## config.mk

```make
export PLATFORM = asap7
export DESIGN_NAME = addr_cmd_delay_ctrl
export DESIGN_NICKNAME = d
export VERILOG_FILES = /design/src/rtl/ddr_phy_ctrl_pkg.sv /design/src/rtl/addr_cmd_delay_timer.sv /design/src/rtl/addr_cmd_delay_ctrl.sv
export SDC_FILE = /design/constraint.sdc
export NUM_CORES = 1
export LEC_CHECK = 0
export BUFFER_PORTS_ARGS = -buffer_cell BUFx2_ASAP7_75t_R
export CAP_MARGIN = 20
export CORE_UTILIZATION = 40
export CORNER = TC
export CTS_BUF_LIST = BUFx8_ASAP7_75t_R
export DETAILED_ROUTE_END_ITERATION = 7
export SLEW_MARGIN = 15
export SYNTH_ARGS = -nofsm -noshare
export SYNTH_HDL_FRONTEND = slang
export SYNTH_SLANG_ARGS = --single-unit
```

## constraint.sdc

```tcl
# times in ps, capacitances in fF
create_clock -name FAB_CLK -period 720 [get_ports FAB_CLK]
set_input_delay 108 -clock FAB_CLK [delete_from_list [all_inputs] [get_ports FAB_CLK]]
set_output_delay 108 -clock FAB_CLK [all_outputs]
set_load 0.5 [all_outputs]
```

## src/rtl/ddr_phy_ctrl_pkg.sv

```systemverilog
// Shared definitions for the DDR3 PHY fabric-side controllers.
//   ctrl_state_e : sequencer states for the delay-line command FSM
//   OP_MOVE/LOAD : command opcodes (2'b1x is reserved)
//   tap_at_limit : true when a one-tap step in 'dir' would leave 0..max_pos
package ddr_phy_ctrl_pkg;

  typedef enum logic [2:0] {
    StIdle,
    StSetup,
    StPulse,
    StGap,
    StHold,
    StDone
  } ctrl_state_e;

  localparam logic [1:0] OP_MOVE = 2'b00;
  localparam logic [1:0] OP_LOAD = 2'b01;

  function automatic logic tap_at_limit(input logic [7:0] pos, input logic dir,
                                        input logic [7:0] max_pos);
    return dir ? (pos >= max_pos) : (pos == 8'd0);
  endfunction

endpackage

```

## src/rtl/addr_cmd_delay_timer.sv

```systemverilog
// Loadable down-counter with a zero flag, shared by the SETUP, GAP and HOLD phases.
//   clk_i      : clock
//   rst_i      : synchronous active-high reset
//   load_i     : load load_val_i this cycle (wins over counting)
//   load_val_i : value to load; phase length minus one
//   zero_o     : counter is zero, i.e. the current cycle is the last of the phase
module addr_cmd_delay_timer #(
  parameter int unsigned WIDTH = 8
) (
  input  logic             clk_i,
  input  logic             rst_i,
  input  logic             load_i,
  input  logic [WIDTH-1:0] load_val_i,
  output logic             zero_o
);

  logic [WIDTH-1:0] count_q;

  always_ff @(posedge clk_i) begin
    if (rst_i) begin
      count_q <= '0;
    end else if (load_i) begin
      count_q <= load_val_i;
    end else if (count_q != '0) begin
      count_q <= count_q - 1'b1;
    end
  end

  assign zero_o = (count_q == '0);

endmodule

```

## src/rtl/addr_cmd_delay_ctrl.sv

```systemverilog
// Fabric-side sequencer for the DDR3 address/command lane TX delay line.
// Turns tap-move / tap-load commands into DELAY_LINE_* pulses, bracketing each
// update with HS_IO_CLK_PAUSE, and tracks the absolute tap position.
//   FAB_CLK, RESET           : clock, synchronous active-high reset
//   CMD_VALID/READY          : command handshake (READY only in idle)
//   CMD_OP, CMD_DIR, CMD_TAPS: opcode, direction (1 = more delay), tap count
//   DONE                     : one-cycle completion pulse
//   STATUS_OOR               : sticky out-of-range flag for the last command
//   TAP_POS                  : tracked tap position, clamped to 0..TAP_MAX
//   TX_DELAY_LINE_OUT_OF_RANGE : lane out-of-range flag, sampled in the last GAP cycle
//   DELAY_LINE_*, HS_IO_CLK_PAUSE : registered controls to the lane
module addr_cmd_delay_ctrl
  import ddr_phy_ctrl_pkg::*;
#(
  parameter int unsigned PAUSE_SETUP = 4,
  parameter int unsigned PAUSE_HOLD  = 4,
  parameter int unsigned MOVE_GAP    = 2,
  parameter int unsigned TAP_MAX     = 127,
  parameter int unsigned LOAD_VAL    = 1
) (
  input  logic       FAB_CLK,
  input  logic       RESET,
  input  logic       CMD_VALID,
  output logic       CMD_READY,
  input  logic [1:0] CMD_OP,
  input  logic       CMD_DIR,
  input  logic [7:0] CMD_TAPS,
  output logic       DONE,
  output logic       STATUS_OOR,
  output logic [7:0] TAP_POS,
  input  logic       TX_DELAY_LINE_OUT_OF_RANGE,
  output logic       DELAY_LINE_SEL,
  output logic       DELAY_LINE_LOAD,
  output logic       DELAY_LINE_DIRECTION,
  output logic       DELAY_LINE_MOVE,
  output logic       HS_IO_CLK_PAUSE
);

  // Timer loads are phase length minus one: zero flags the final cycle.
  localparam logic [7:0] SETUP_LD = 8'(PAUSE_SETUP - 1);
  localparam logic [7:0] GAP_LD   = 8'(MOVE_GAP - 1);
  localparam logic [7:0] HOLD_LD  = 8'(PAUSE_HOLD - 1);
  localparam logic [7:0] TAP_MAX8 = 8'(TAP_MAX);
  localparam logic [7:0] LOAD_V8  = 8'(LOAD_VAL);

  ctrl_state_e state_q, state_nx;

  logic [1:0] op_q;
  logic       dir_q;
  logic [7:0] rem_q;
  logic [7:0] tap_q;
  logic       ready_q, done_q, oor_q, pause_q, move_q, load_q;

  logic       accept;
  logic       is_load;
  logic       at_limit;
  logic       timer_load;
  logic [7:0] timer_val;
  logic       timer_zero;

  assign accept   = (state_q == StIdle) && CMD_VALID;
  assign is_load  = (op_q == OP_LOAD);
  assign at_limit = tap_at_limit(tap_q, dir_q, TAP_MAX8);

  addr_cmd_delay_timer #(
    .WIDTH (8)
  ) u_timer (
    .clk_i      (FAB_CLK),
    .rst_i      (RESET),
    .load_i     (timer_load),
    .load_val_i (timer_val),
    .zero_o     (timer_zero)
  );

  // Next state and timer loads for the phase being entered.
  always_comb begin
    state_nx   = state_q;
    timer_load = 1'b0;
    timer_val  = '0;
    unique case (state_q)
      StIdle: begin
        if (CMD_VALID) begin
          // Reserved opcodes and zero-tap moves complete without touching the lane.
          if (CMD_OP[1] || ((CMD_OP == OP_MOVE) && (CMD_TAPS == 8'd0))) begin
            state_nx = StDone;
          end else begin
            state_nx   = StSetup;
            timer_load = 1'b1;
            timer_val  = SETUP_LD;
          end
        end
      end
      StSetup: begin
        if (timer_zero) state_nx = StPulse;
      end
      StPulse: begin
        if (!is_load && at_limit) begin
          state_nx   = StHold;
          timer_load = 1'b1;
          timer_val  = HOLD_LD;
        end else begin
          state_nx   = StGap;
          timer_load = 1'b1;
          timer_val  = GAP_LD;
        end
      end
      StGap: begin
        if (timer_zero) begin
          // rem_q already reflects the pulse just issued.
          if (TX_DELAY_LINE_OUT_OF_RANGE || (rem_q == 8'd0)) begin
            state_nx   = StHold;
            timer_load = 1'b1;
            timer_val  = HOLD_LD;
          end else begin
            state_nx = StPulse;
          end
        end
      end
      StHold: begin
        if (timer_zero) state_nx = StDone;
      end
      StDone: begin
        state_nx = StIdle;
      end
      default: begin
        state_nx = StIdle;
      end
    endcase
  end

  always_ff @(posedge FAB_CLK) begin
    if (RESET) begin
      state_q <= StIdle;
      op_q    <= OP_MOVE;
      dir_q   <= 1'b0;
      rem_q   <= '0;
      tap_q   <= LOAD_V8;
      ready_q <= 1'b1;
      done_q  <= 1'b0;
      oor_q   <= 1'b0;
      pause_q <= 1'b0;
      move_q  <= 1'b0;
      load_q  <= 1'b0;
    end else begin
      state_q <= state_nx;
      ready_q <= (state_nx == StIdle);
      done_q  <= (state_nx == StDone);
      pause_q <= (state_nx inside {StSetup, StPulse, StGap});
      // PULSE is only entered from SETUP/GAP, where tap_q is already settled,
      // so the saturation decision can be registered on entry.
      move_q  <= (state_nx == StPulse) && !is_load && !at_limit;
      load_q  <= (state_nx == StPulse) && is_load;

      if (accept) begin
        op_q  <= CMD_OP;
        dir_q <= CMD_DIR;
        rem_q <= (CMD_OP == OP_MOVE) ? CMD_TAPS : 8'd0;
        oor_q <= 1'b0;
      end else if (state_nx == StIdle) begin
        dir_q <= 1'b0;
      end

      if (state_q == StPulse) begin
        if (is_load) begin
          tap_q <= LOAD_V8;
        end else if (at_limit) begin
          oor_q <= 1'b1;
        end else begin
          tap_q <= dir_q ? (tap_q + 8'd1) : (tap_q - 8'd1);
          rem_q <= rem_q - 8'd1;
        end
      end

      if ((state_q == StGap) && timer_zero && TX_DELAY_LINE_OUT_OF_RANGE) begin
        oor_q <= 1'b1;
      end
    end
  end

  assign CMD_READY            = ready_q;
  assign DONE                 = done_q;
  assign STATUS_OOR           = oor_q;
  assign TAP_POS              = tap_q;
  assign DELAY_LINE_SEL       = pause_q;
  assign HS_IO_CLK_PAUSE      = pause_q;
  assign DELAY_LINE_MOVE      = move_q;
  assign DELAY_LINE_LOAD      = load_q;
  assign DELAY_LINE_DIRECTION = dir_q;

endmodule

```

==> impl_results.md, run 1 <==
- Die height: 10.8 µm
- Post-CTS Setup Bufs: 0
- Commonest non-fill, non-tap cell in the layout: DFFHQNx1
- Largest cells by area after synthesis: DFFHQNx1 (34%), AND3x1 (5.1%), OA21x2 (4.6%), AOI21x1 (4.5%), INVx1 (4.5%)
- M4 Wirelength: 53 µm
- Routed len/inst: 1.72 µm
- CTS Root Cell: BUFx8
- Final-stage net count: 292
- R2R Setup Slk: 352 ps
- Syn_area_per_cell: 0.123 µm²
- Final Total Pwr: 264 µW
- Sw Pwr: 100 µW
- Starting DRT DRC Count: 69
- FF-to-FF Start: DELAY_LINE_DIRECTION$_SDFFE_PP0P_
- Max frequency: 2710 MHz
- RSZ-0062 raised after global routing: false
- HP Class: register to register
- Count of final hold-check violations: 0
- Worst hold path depth: 1
- Area growth syn-to-layout: 12.6%
- Count of cell types in the netlist: 31
- PD cells: 7560 mW/mm²
- Number of diodes: 0
- Total track usage: 0.0660
- Crit Path Category: register to register
- Largest net degree at the start of global routing: 19
- CP arrival: 401 ps
- Area of the core: 75.6 µm²
- Clk Latency, worst-skew pair: 48 ps
- CTS tree: done
- Sequential area share after synthesis: 0.339
- CTS Buffer Depth: 2
- Post-route ant nets: 0
- Pre-antenna DRT Iters: 5
- Seq pwr share: 0.376
- Pre-CTS setup slack: 352 ps
- CP peak stage delay: 84 ps
- Startpoint of the worst hold path: op_q[1]$_SDFFE_PP0P_
- Reg2reg end: TAP_POS[6]$_SDFFE_PP0P_
- Most frequent cells in the layout: DFFHQNx1 (36), INVx1 (32), BUFx2 (30)
- Buf/Inv on CP: 0
- Wl on M2: 243 µm
- Post-Syn Area: 31.0 µm²
- Final Worst Setup Slack: 352 ps
- Final setup viols: 0
- Final min period: 368 ps
- Via count: 2,293
- Row count: 32
- Ports: 31
- Crit. End Element: register
- Synth top area share: 0.339
- Switch share: 0.379
- Final period util: 0.512
- Internal: 164 µW
- Vias per cell: 6.74
- # DRC: 0
- Final wirelength: 586 µm
- Share of layout cells above drive strength 1: 0.286
- First-pass GRT wire length: 989 µm
- Synth Flop Type: DFFHQNx1
- Vias in the first global route: 2,209
- CP Launch Type: register
- Die W: 10.8 µm
- Initial Util: 0.410
- Yosys top cell by area: DFFHQNx1
- Uppermost layer routed: M5
- Setup TNS: 0 ps
- Setup Skew: 2.18 ps
- Post-CTS Hold Buffers: 0
- Syn nets: 268
- Ys async rst share: 0
- Count of cells resized by post-cts repair: 0
- Worst Hold End: op_q[1]$_SDFFE_PP0P_
- Cell family with most CP delay: compound AO/OA/AOI/OAI gates
- Routed M3 length: 274 µm
- Max_slew headroom: 0.534
- Max Cap Viol: 0
- Yosys reg bits: 36
- Worst path slowest cell: AOI211x1
- Status: completed
- Post-Synthesis Cells: 252
- Clock network fraction of design power: 0.175
- Grt ovf: 0
- Reg2reg path depth: 5
- Crit path max fanout: 12
- Max VDD drop: 1.37 mV
- CP dominant cell by count: AOI211x1
- Global placement routability congestion: 0.573
- Comb pwr share: 0.448
- Slew @ Worst Pin: 149 ps
- P_leak: 0.0304 µW
- Cts bufs inserted: 5
- Count of input and output buffers: 30
- Die area: 117 µm²
- Crit-path cells: OR4x1, OAI22x1, AOI211x1, OA211x2, AOI211x1
- DP Wirelength: 449 µm
- Clock sink total: 36
- CP required: 753 ps
- H-tree level count: 2
- Reg clk slew, reported paths: 16 ps
- Ys Warns: 1
- Slew Limit Fails: 0
-- stage by stage --
| step | cells | util | cell area [µm²] | hold slack (ps) |
|---|---|---|---|---|
| final | 340 | 0.461 | 34.9 | 66.1 |
| after global routing | 340 | 0.461 | 34.9 | 70.2 |
| after CTS | 340 | 0.461 | 34.9 | 66.6 |
| after detailed placement | 333 | 0.448 | 33.8 | 66.3 |
| after global placement | 333 | 0.448 | 33.8 | 66.4 |
| after floorplan | 252 | - | 31.0 | 63.4 |
-- cells by family (layout without fill, tap and decap cells) --
| group | count (synthesis) | in the layout | share of synthesized area |
|---|---|---|---|
| flops | 36 | 36 | 0.339 |
| simple gates | 99 | 99 | 0.297 |
| xor+xnor | 4 | 4 | 0.0207 |
| fa+ha+maj | 1 | 1 | 0.00659 |
| buf+inv | 45 | 69 | 0.0829 |
| compound gates | 67 | 67 | 0.253 |
-- power groups by stage --
stage / sequential, µW / clock (µW) / combinational [µW]
2_1_floorplan: 95.3 / 0 / 111
3_3_place_gp: 101 / 0 / 118
3_5_place_dp: 101 / 0 / 118
4_1_cts: 99.1 / 47.0 / 119
5_1_grt: 100 / 48.7 / 125
6_report: 99.2 / 46.2 / 118
-- layout make-up --
type / count / area, µm²
Tap cell: 64 / 1.87
Multi-Input combinational cell: 171 / 17.9
Clock buffer: 5 / 0.875
Timing Repair Buffer: 30 / 2.19
Inverter: 32 / 1.40
Sequential cell: 36 / 10.5
Fill cell: 411 / 40.7
Clock inverter: 2 / 0.146
-- routing by layer --
layer | GRT usage | vias to the layer above
M7 | 0 | -
M6 | 0 | 0
M5 | 0.0178 | 0
M4 | 0.0278 | 19
M3 | 0.127 | 110
M2 | 0.150 | 1228
M1 | - | 936
-- Yosys cell counts, types with 2 or more instances --
master	n
AND5x1	4
OA211x2	6
AND2x2	12
AND4x1	8
OR3x1	10
OAI21x1	2
OA21x2	14
AOI21x1	12
BUFx2	8
AO21x1	14
AOI211x1	6
AO221x1	2
AND3x1	18
NOR2x1	16
OR4x1	11
AO32x1	6
BUFx3	2
DFFHQNx1	36
BUFx6f	2
NAND2x1	14
AOI22x1	2
OR2x2	4
XNOR2x2	4
INVx1	32
-- worst reg2reg max path, stage delays in order (launching register included) --
cell	delay (ps)
DFFHQNx1	80
OR4x1	61
OAI22x1	31
AOI211x1	85
OA211x2	82
AOI211x1	16
-- worst max-delay path by stage --
| stage | start | to | slack [ps] | cells after the start |
|---|---|---|---|---|
| 2_1_floorplan | TAP_POS[1]$_SDFFE_PP0P_ | DELAY_LINE_MOVE$_SDFF_PP0_ | 427 | 6 |
| 3_3_place_gp | DELAY_LINE_DIRECTION$_SDFFE_PP0P_ | TAP_POS[6]$_SDFFE_PP0P_ | 355 | 5 |
| 3_5_place_dp | DELAY_LINE_DIRECTION$_SDFFE_PP0P_ | TAP_POS[6]$_SDFFE_PP0P_ | 352 | 5 |
| 4_1_cts | DELAY_LINE_DIRECTION$_SDFFE_PP0P_ | TAP_POS[6]$_SDFFE_PP0P_ | 348 | 5 |
| 5_1_grt | DELAY_LINE_DIRECTION$_SDFFE_PP0P_ | TAP_POS[6]$_SDFFE_PP0P_ | 333 | 5 |
| 6_report | DELAY_LINE_DIRECTION$_SDFFE_PP0P_ | TAP_POS[6]$_SDFFE_PP0P_ | 352 | 5 |
-- registers in the layout, summed over array words and instances, names as in the netlist --
| register | cells |
|---|---|
| DONE | 1 |
| state_q | 3 |
| DELAY_LINE_MOVE | 1 |
| u_timer.count_q | 8 |
| TAP_POS | 8 |
| CMD_READY | 1 |
| DELAY_LINE_DIRECTION | 1 |
| op_q | 2 |
| DELAY_LINE_LOAD | 1 |
| rem_q | 8 |
| STATUS_OOR | 1 |
| DELAY_LINE_SEL | 1 |
No activity file was read; power rests on OpenSTA's default activity.
==> inputs of run 2 (changes only) <==
==> constraint.sdc (replaced) <==
# times in ps, capacitances in fF
create_clock -name FAB_CLK -period 360 [get_ports FAB_CLK]
set_input_delay 54 -clock FAB_CLK [delete_from_list [all_inputs] [get_ports FAB_CLK]]
set_output_delay 54 -clock FAB_CLK [all_outputs]
set_load 0.5 [all_outputs]
==> run 2 against run 1 <==
Flip-flop and latch count did not move. Fmax increased by 13%. Die area did not move. Power increased by 110%. Hold slack worse by 35 ps. Non-clock buffer count increased by 12. Critical path depth up 1. Sequential power up 94%. Sequential share of layout area fell by 0.97 points. Register-to-register slack worse by 320 ps. Clock power up 110%.
==> impl_results.md, run 2 (synthesis gave the netlist of run 1 again) <==
- Buf/Inv on CP: 1 (+1)
- Clock network fraction of design power: 0.181 (+0.006)
- Final min period: 325 ps (-43.0 ps)
- Count of cells resized by post-cts repair: 0 (unchanged)
- Most frequent cells in the layout: DFFHQNx1 (36), INVx1 (34), BUFx2 (30)
- Grt ovf: 0 (unchanged)
- Sequential cell area: 10.5 µm² (unchanged)
- Critical path capture point: rem_q[7]$_SDFF_PP0_
- Total track usage: 0.0690 (+0.00299)
- Post-CTS Hold Buffers: 0 (unchanged)
- Placed Cells: 345 (+3.6%)
- CP arrival: 369 ps (-32 ps)
- Startpoint of the worst hold path: CMD_TAPS[4]
- Die W: 10.8 µm (unchanged)
- Number of cells on the critical path: 6 (+1)
- Starting DRT DRC Count: 56 (-19%)
- Area growth syn-to-layout: 16.4%
- DP Wirelength: 472 µm (+5.3%)
- Share of layout cells above drive strength 1: 0.311 (+0.0252)
- Via count: 2,327 (+1.5%)
- Slew Limit Fails: 0 (unchanged)
- CTS Buffer Depth: 2 (unchanged)
- Wl on M2: 261 µm (+7.4%)
- First-pass GRT wire length: 1010 µm (+1.7%)
- Pre-CTS setup slack: 39.9 ps (-312 ps)
- Max VDD drop: 2.99 mV (+120%)
- Count of final hold-check violations: 0 (unchanged)
- Reg clk slew, reported paths: 16 ps (about the same)
- CTS Root Cell: BUFx8
- Pre-antenna DRT Iters: 4 (-1)
- H-tree level count: 2 (unchanged)
- Post-route ant nets: 0 (unchanged)
- Row count: 32 (unchanged)
- Vias in the first global route: 2,156 (-2.4%)
- Area of the core: 75.6 µm² (unchanged)
- Count of input and output buffers: 30 (unchanged)
- P_leak: 0.0328 µW (+7.6%)
- Multi-input gate area: 17.9 µm² (unchanged)
- CP peak stage delay: 76 ps (-8 ps)
- Routed len/inst: 1.73 µm (+0.43%)
- Final wirelength: 611 µm (+4.3%)
- PD cells: 15,000 mW/mm² (+99%)
- Worst path slowest cell: DFFHQNx1
- FF-to-FF Start: state_q[2]$_SDFF_PP0_
- R2R Setup Slk: 35 ps (-317 ps)
- CTS tree: done
- Internal: 343 µW (+110%)
- Commonest non-fill, non-tap cell in the layout: DFFHQNx1
- Final period util: 0.904 (+0.392)
- Cts bufs inserted: 5 (unchanged)
- Cell family with most CP delay: simple AND/OR/NAND/NOR gates
- # DRC: 0 (unchanged)
- Status: completed
- CP Launch Type: register
- Crit path max fanout: 11 (-1)
- Routed M3 length: 273 µm (-0.36%)
- Setup Skew: 2.55 ps (+0.364 ps)
- Reg2reg end: rem_q[7]$_SDFF_PP0_
- Crit Path Category: register to register
- Global placement routability congestion: 0.578 (+1.0%)
- Die height: 10.8 µm (unchanged)
- Die area: 117 µm² (unchanged)
- RSZ-0062 raised after global routing: false
- Post-CTS Setup Bufs: 0 (unchanged)
- Largest net degree at the start of global routing: 15 (-4)
- Clk Latency, worst-skew pair: 48 ps (about the same)
- Max Cap Viol: 0 (unchanged)
- Post-route insts no fill: 353 (+3.8%)
- Crit. End Element: register
- Setup TNS: 0 ps (unchanged)
- Comb pwr share: 0.465 (+0.017)
- Seq pwr share: 0.354 (-0.022)
- Critical Path Start: state_q[2]$_SDFF_PP0_
- Crit-path cells: INVx1, OR3x1, OR4x1, NAND2x1, AOI21x1, OA21x2
- Clock sink total: 36 (unchanged)
- CP required: 404 ps (-349 ps)
- Max_slew headroom: 0.648 (+0.114)
- Max frequency: 3070 MHz (+13%)
- Initial Util: 0.410 (unchanged)
- Final-stage net count: 304 (+4.1%)
- M4 Wirelength: 61 µm (+15%)
- HP Class: primary input to register
- Switch share: 0.368 (-0.0115)
- Final setup viols: 0 (unchanged)
- Ports: 31 (unchanged)
- Reg2reg path depth: 6 (+1)
- Slew @ Worst Pin: 113 ps (-36.4 ps)
- Vias per cell: 6.59 (-2.3%)
- Sw Pwr: 199 µW (+99%)
- Final Worst Setup Slack: 34.6 ps (-317 ps)
- Filler cells: 410 (-0.24%)
- Number of diodes: 0 (unchanged)
## run 2: cell types whose count changed in the layout (fill, tap and decap cells not counted), sizes merged
| cell | change |
|---|---|
| BUF | +13 |
## run 2: cell type report
type	instances	area share
multi-input combinational	171	0.497
sequential	36	0.291
timing repair buffer	42	0.0898
tap	64	0.0518
inverter	32	0.0389
clock buffer	6	0.0291
clock inverter	2	0.00243
## run 2: worst reg2reg max path, stage by stage (launching register included)
cell      delay (ps)
DFFHQNx1          76
INVx1             34
OR3x1             41
OR4x1             65
NAND2x1           58
AOI21x1           21
OA21x2            26
## run 2: per-layer routing
| metal | up-vias | GRT usage | part of all wire |
|---|---|---|---|
| M1 | 960 | - | - |
| M2 | 1229 | 0.176 | 0.43 |
| M3 | 123 | 0.118 | 0.45 |
| M4 | 15 | 0.0267 | 0.10 |
| M5 | 0 | 0.0193 | 0.025 |
| M6 | 0 | 0 | 0 |
| M7 | - | 0 | 0 |
## run 2: power by group through the flow
| stage | combinational, µW | clock (µW) | sequential, µW |
|---|---|---|---|
| 2_1_floorplan | 222 | 0 | 191 |
| 3_3_place_gp | 252 | 0 | 196 |
| 3_5_place_dp | 252 | 0 | 195 |
| 4_1_cts | 253 | 99.8 | 192 |
| 5_1_grt | 266 | 103 | 194 |
| 6_report | 252 | 98.2 | 192 |
## run 2: how the worst min path moves through the flow
stage	to	cells past startpoint
detailed placement	rem_q[4]$_SDFF_PP0_	2
global route	rem_q[4]$_SDFF_PP0_	3
finish	rem_q[4]$_SDFF_PP0_	3
floorplan	rem_q[4]$_SDFF_PP0_	2
global placement	rem_q[4]$_SDFF_PP0_	2
CTS	rem_q[4]$_SDFF_PP0_	3
## run 2: metrics by stage
| stage | util | instance area [µm²] | power, µW | hold slack (ps) |
|---|---|---|---|---|
| global placement | 0.462 | 34.9 | 447 | 65.4 |
| detailed placement | 0.462 | 34.9 | 448 | 65.8 |
| CTS | 0.477 | 36.0 | 544 | 31.0 |
| floorplan | - | 31.0 | 413 | 62.6 |
| finish | 0.477 | 36.0 | 542 | 31.5 |
| global route | 0.477 | 36.0 | 563 | 32.8 |
==> inputs of run 3 (changes only) <==
--- a/config.mk
+++ b/config.mk
@@ -7,10 +7,11 @@
 export LEC_CHECK = 0
 export BUFFER_PORTS_ARGS = -buffer_cell BUFx2_ASAP7_75t_R
 export CAP_MARGIN = 20
-export CORE_UTILIZATION = 40
+export CORE_UTILIZATION = 45
 export CORNER = TC
 export CTS_BUF_LIST = BUFx8_ASAP7_75t_R
 export DETAILED_ROUTE_END_ITERATION = 7
+export PLACE_DENSITY = 0.66
 export SLEW_MARGIN = 15
 export SYNTH_ARGS = -nofsm -noshare
 export SYNTH_HDL_FRONTEND = slang
==> run 3 against run 2 <==
Critical path depth unchanged. Die area down 9.1%. Hold slack worse by 4.1 ps. Global-route usage up 0.18 points. Register-to-register slack worse by 6 ps. Cell area down 0.12%. Routed wire length down 2.0%. Via count up 3.1%. Utilization up 6.1 points. Highest routed layer unchanged.
==> impl_results.md, run 3 (synthesis gave the netlist of run 1 again) <==
- CP required: 403 ps (about the same)
- Worst Hold End: u_timer.count_q[0]$_SDFFE_PP0P_
- Reg clk slew, reported paths: 17 ps (+2 ps)
- Die W: 10.3 µm (-4.7%)
- Max VDD drop: 3.75 mV (+26%)
- Cts bufs inserted: 5 (unchanged)
- Post-CTS Setup Bufs: 0 (unchanged)
- Area of the core: 66.9 µm² (-11%)
- Max frequency: 3020 MHz (-1.8%)
- Max_slew headroom: 0.575 (-0.0734)
- Worst hold path depth: 2 (-1)
- P_leak: 0.0328 µW (about the same)
- Commonest non-fill, non-tap cell in the layout: DFFHQNx1
- Status: completed
- CTS Root Cell: BUFx8
- Final period util: 0.920 (+0.0165)
- Count of final hold-check violations: 0 (unchanged)
- Setup TNS: 0 ps (unchanged)
- Wl on M2: 253 µm (-3.1%)
- Reg2reg path depth: 6 (unchanged)
- RSZ-0062 raised after global routing: false
- Grt ovf: 0 (unchanged)
- Area growth syn-to-layout: 16.3%
- H-tree level count: 2 (unchanged)
- PD cells: 15,300 mW/mm² (+1.9%)
- R2R Setup Slk: 29 ps (-6 ps)
- Filler cells: 409 (-0.24%)
- First-pass GRT wire length: 994 µm (-1.2%)
- Crit. End Element: register
- Vias in the first global route: 2,167 (+0.51%)
- Final setup viols: 0 (unchanged)
- DP Wirelength: 459 µm (-2.8%)
- Crit Path Category: register to register
- Final min period: 331 ps (+5.94 ps)
- Ports: 31 (unchanged)
- Routed len/inst: 1.72 µm (-0.56%)
- Clock sink total: 36 (unchanged)
- Count of input and output buffers: 30 (unchanged)
- Routed M3 length: 273 µm (unchanged)
- CTS Buffer Depth: 2 (unchanged)
- Initial Util: 0.463 (+0.0530)
- Die area: 106 µm² (-9.1%)
- Total track usage: 0.0708 (+0.00179)
- CP Launch Type: register
- Reg2reg end: rem_q[7]$_SDFF_PP0_
- Sequential cell area: 10.5 µm² (unchanged)
- Clk Latency, worst-skew pair: 48 ps (about the same)
- Post-route ant nets: 0 (unchanged)
- HP Class: primary input to register
- Slew @ Worst Pin: 136 ps (+23.5 ps)
- Max Cap Viol: 0 (unchanged)
- Share of layout cells above drive strength 1: 0.316 (+0.00455)
- Post-CTS Hold Buffers: 0 (unchanged)
- Row count: 30 (-6.3%)
- Number of diodes: 0 (unchanged)
- M4 Wirelength: 59 µm (-3.3%)
- Count of cells resized by post-cts repair: 0 (unchanged)
- CTS tree: done
- Slew Limit Fails: 0 (unchanged)
- CP arrival: 375 ps (+6 ps)
- Pre-antenna DRT Iters: 2 (-2)
- Final-stage net count: 303 (-0.33%)
- Die height: 10.3 µm (-4.7%)
- FF-to-FF Start: state_q[2]$_SDFF_PP0_
- Final Total Pwr: 551 µW (+1.7%)
- # DRC: 0 (unchanged)
- Largest net degree at the start of global routing: 17 (+2)
- Startpoint of the worst hold path: RESET
- Final wirelength: 599 µm (-2.0%)
- Crit path max fanout: 11 (unchanged)
- Most frequent cells in the layout: DFFHQNx1 (36), INVx1 (32), BUFx2 (30)
- Via count: 2,398 (+3.1%)
- Setup Skew: 3.18 ps (+0.631 ps)
- Multi-input gate area: 17.9 µm² (unchanged)
- Starting DRT DRC Count: 38 (-32%)
- Vias per cell: 6.89 (+4.5%)
- Global placement routability congestion: 0.567 (-2.0%)
-- run 3: cell types whose count changed in the layout (fill, tap and decap cells not counted), sizes merged --
cell,previous run,this run
INV,34,33
-- run 3: layer usage --
layer  global-route usage  vias to the layer above  share of wire
M6                      0                        0              0
M2                  0.170                     1282           0.42
M4                 0.0247                       19          0.098
M5                 0.0187                        0          0.022
M1                      -                      958              -
M7                      0                        -              0
M3                  0.131                      139           0.46
-- run 3: worst max-delay path by stage --
stage,start,end,slack (ps),cells past startpoint
CTS,state_q[2]$_SDFF_PP0_,rem_q[7]$_SDFF_PP0_,34,6
finish,state_q[2]$_SDFF_PP0_,rem_q[7]$_SDFF_PP0_,29,6
global route,state_q[2]$_SDFF_PP0_,rem_q[7]$_SDFF_PP0_,15,6
detailed placement,state_q[2]$_SDFF_PP0_,rem_q[7]$_SDFF_PP0_,39,6
global placement,state_q[2]$_SDFF_PP0_,rem_q[6]$_SDFF_PP0_,39,6
floorplan,TAP_POS[1]$_SDFFE_PP0P_,DELAY_LINE_MOVE$_SDFF_PP0_,67,6
-- run 3: cell type report --
class                      count  share of cell area
timing repair buffer          41              0.0875
tap                           60              0.0486
inverter                      32              0.0389
clock buffer                   7              0.0340
multi-input combinational    171               0.497
sequential                    36               0.292
clock inverter                 1             0.00203
-- run 3: metrics by stage --
stage | instance area (µm²) | hold WS [ps] | setup WS [ps] | cells | util
finish | 36.0 | 27.4 | 28.6 | 348 | 0.538
global route | 36.0 | 27.0 | 14.9 | 348 | 0.538
CTS | 36.0 | 28.1 | 34.3 | 348 | 0.538
detailed placement | 34.7 | 65.3 | 38.7 | 340 | 0.518
global placement | 34.7 | 65.1 | 38.5 | 340 | 0.518
floorplan | 31.0 | 62.6 | 66.6 | 252 | -
-- run 3: power breakdown --
part | internal (µW) | switching [µW]
Sequential | 166 | 25.2
Clock | 66.8 | 42.7
Combinational | 117 | 133
Total | 351 | 201
-- run 3: worst max-delay path, stage by stage (launching register included) --
cell and delay, ps:
DFFHQNx1 77, INVx1 34, OR3x1 41, OR4x1 66, NAND2x1 58, AOI21x1 20
OA21x2 26
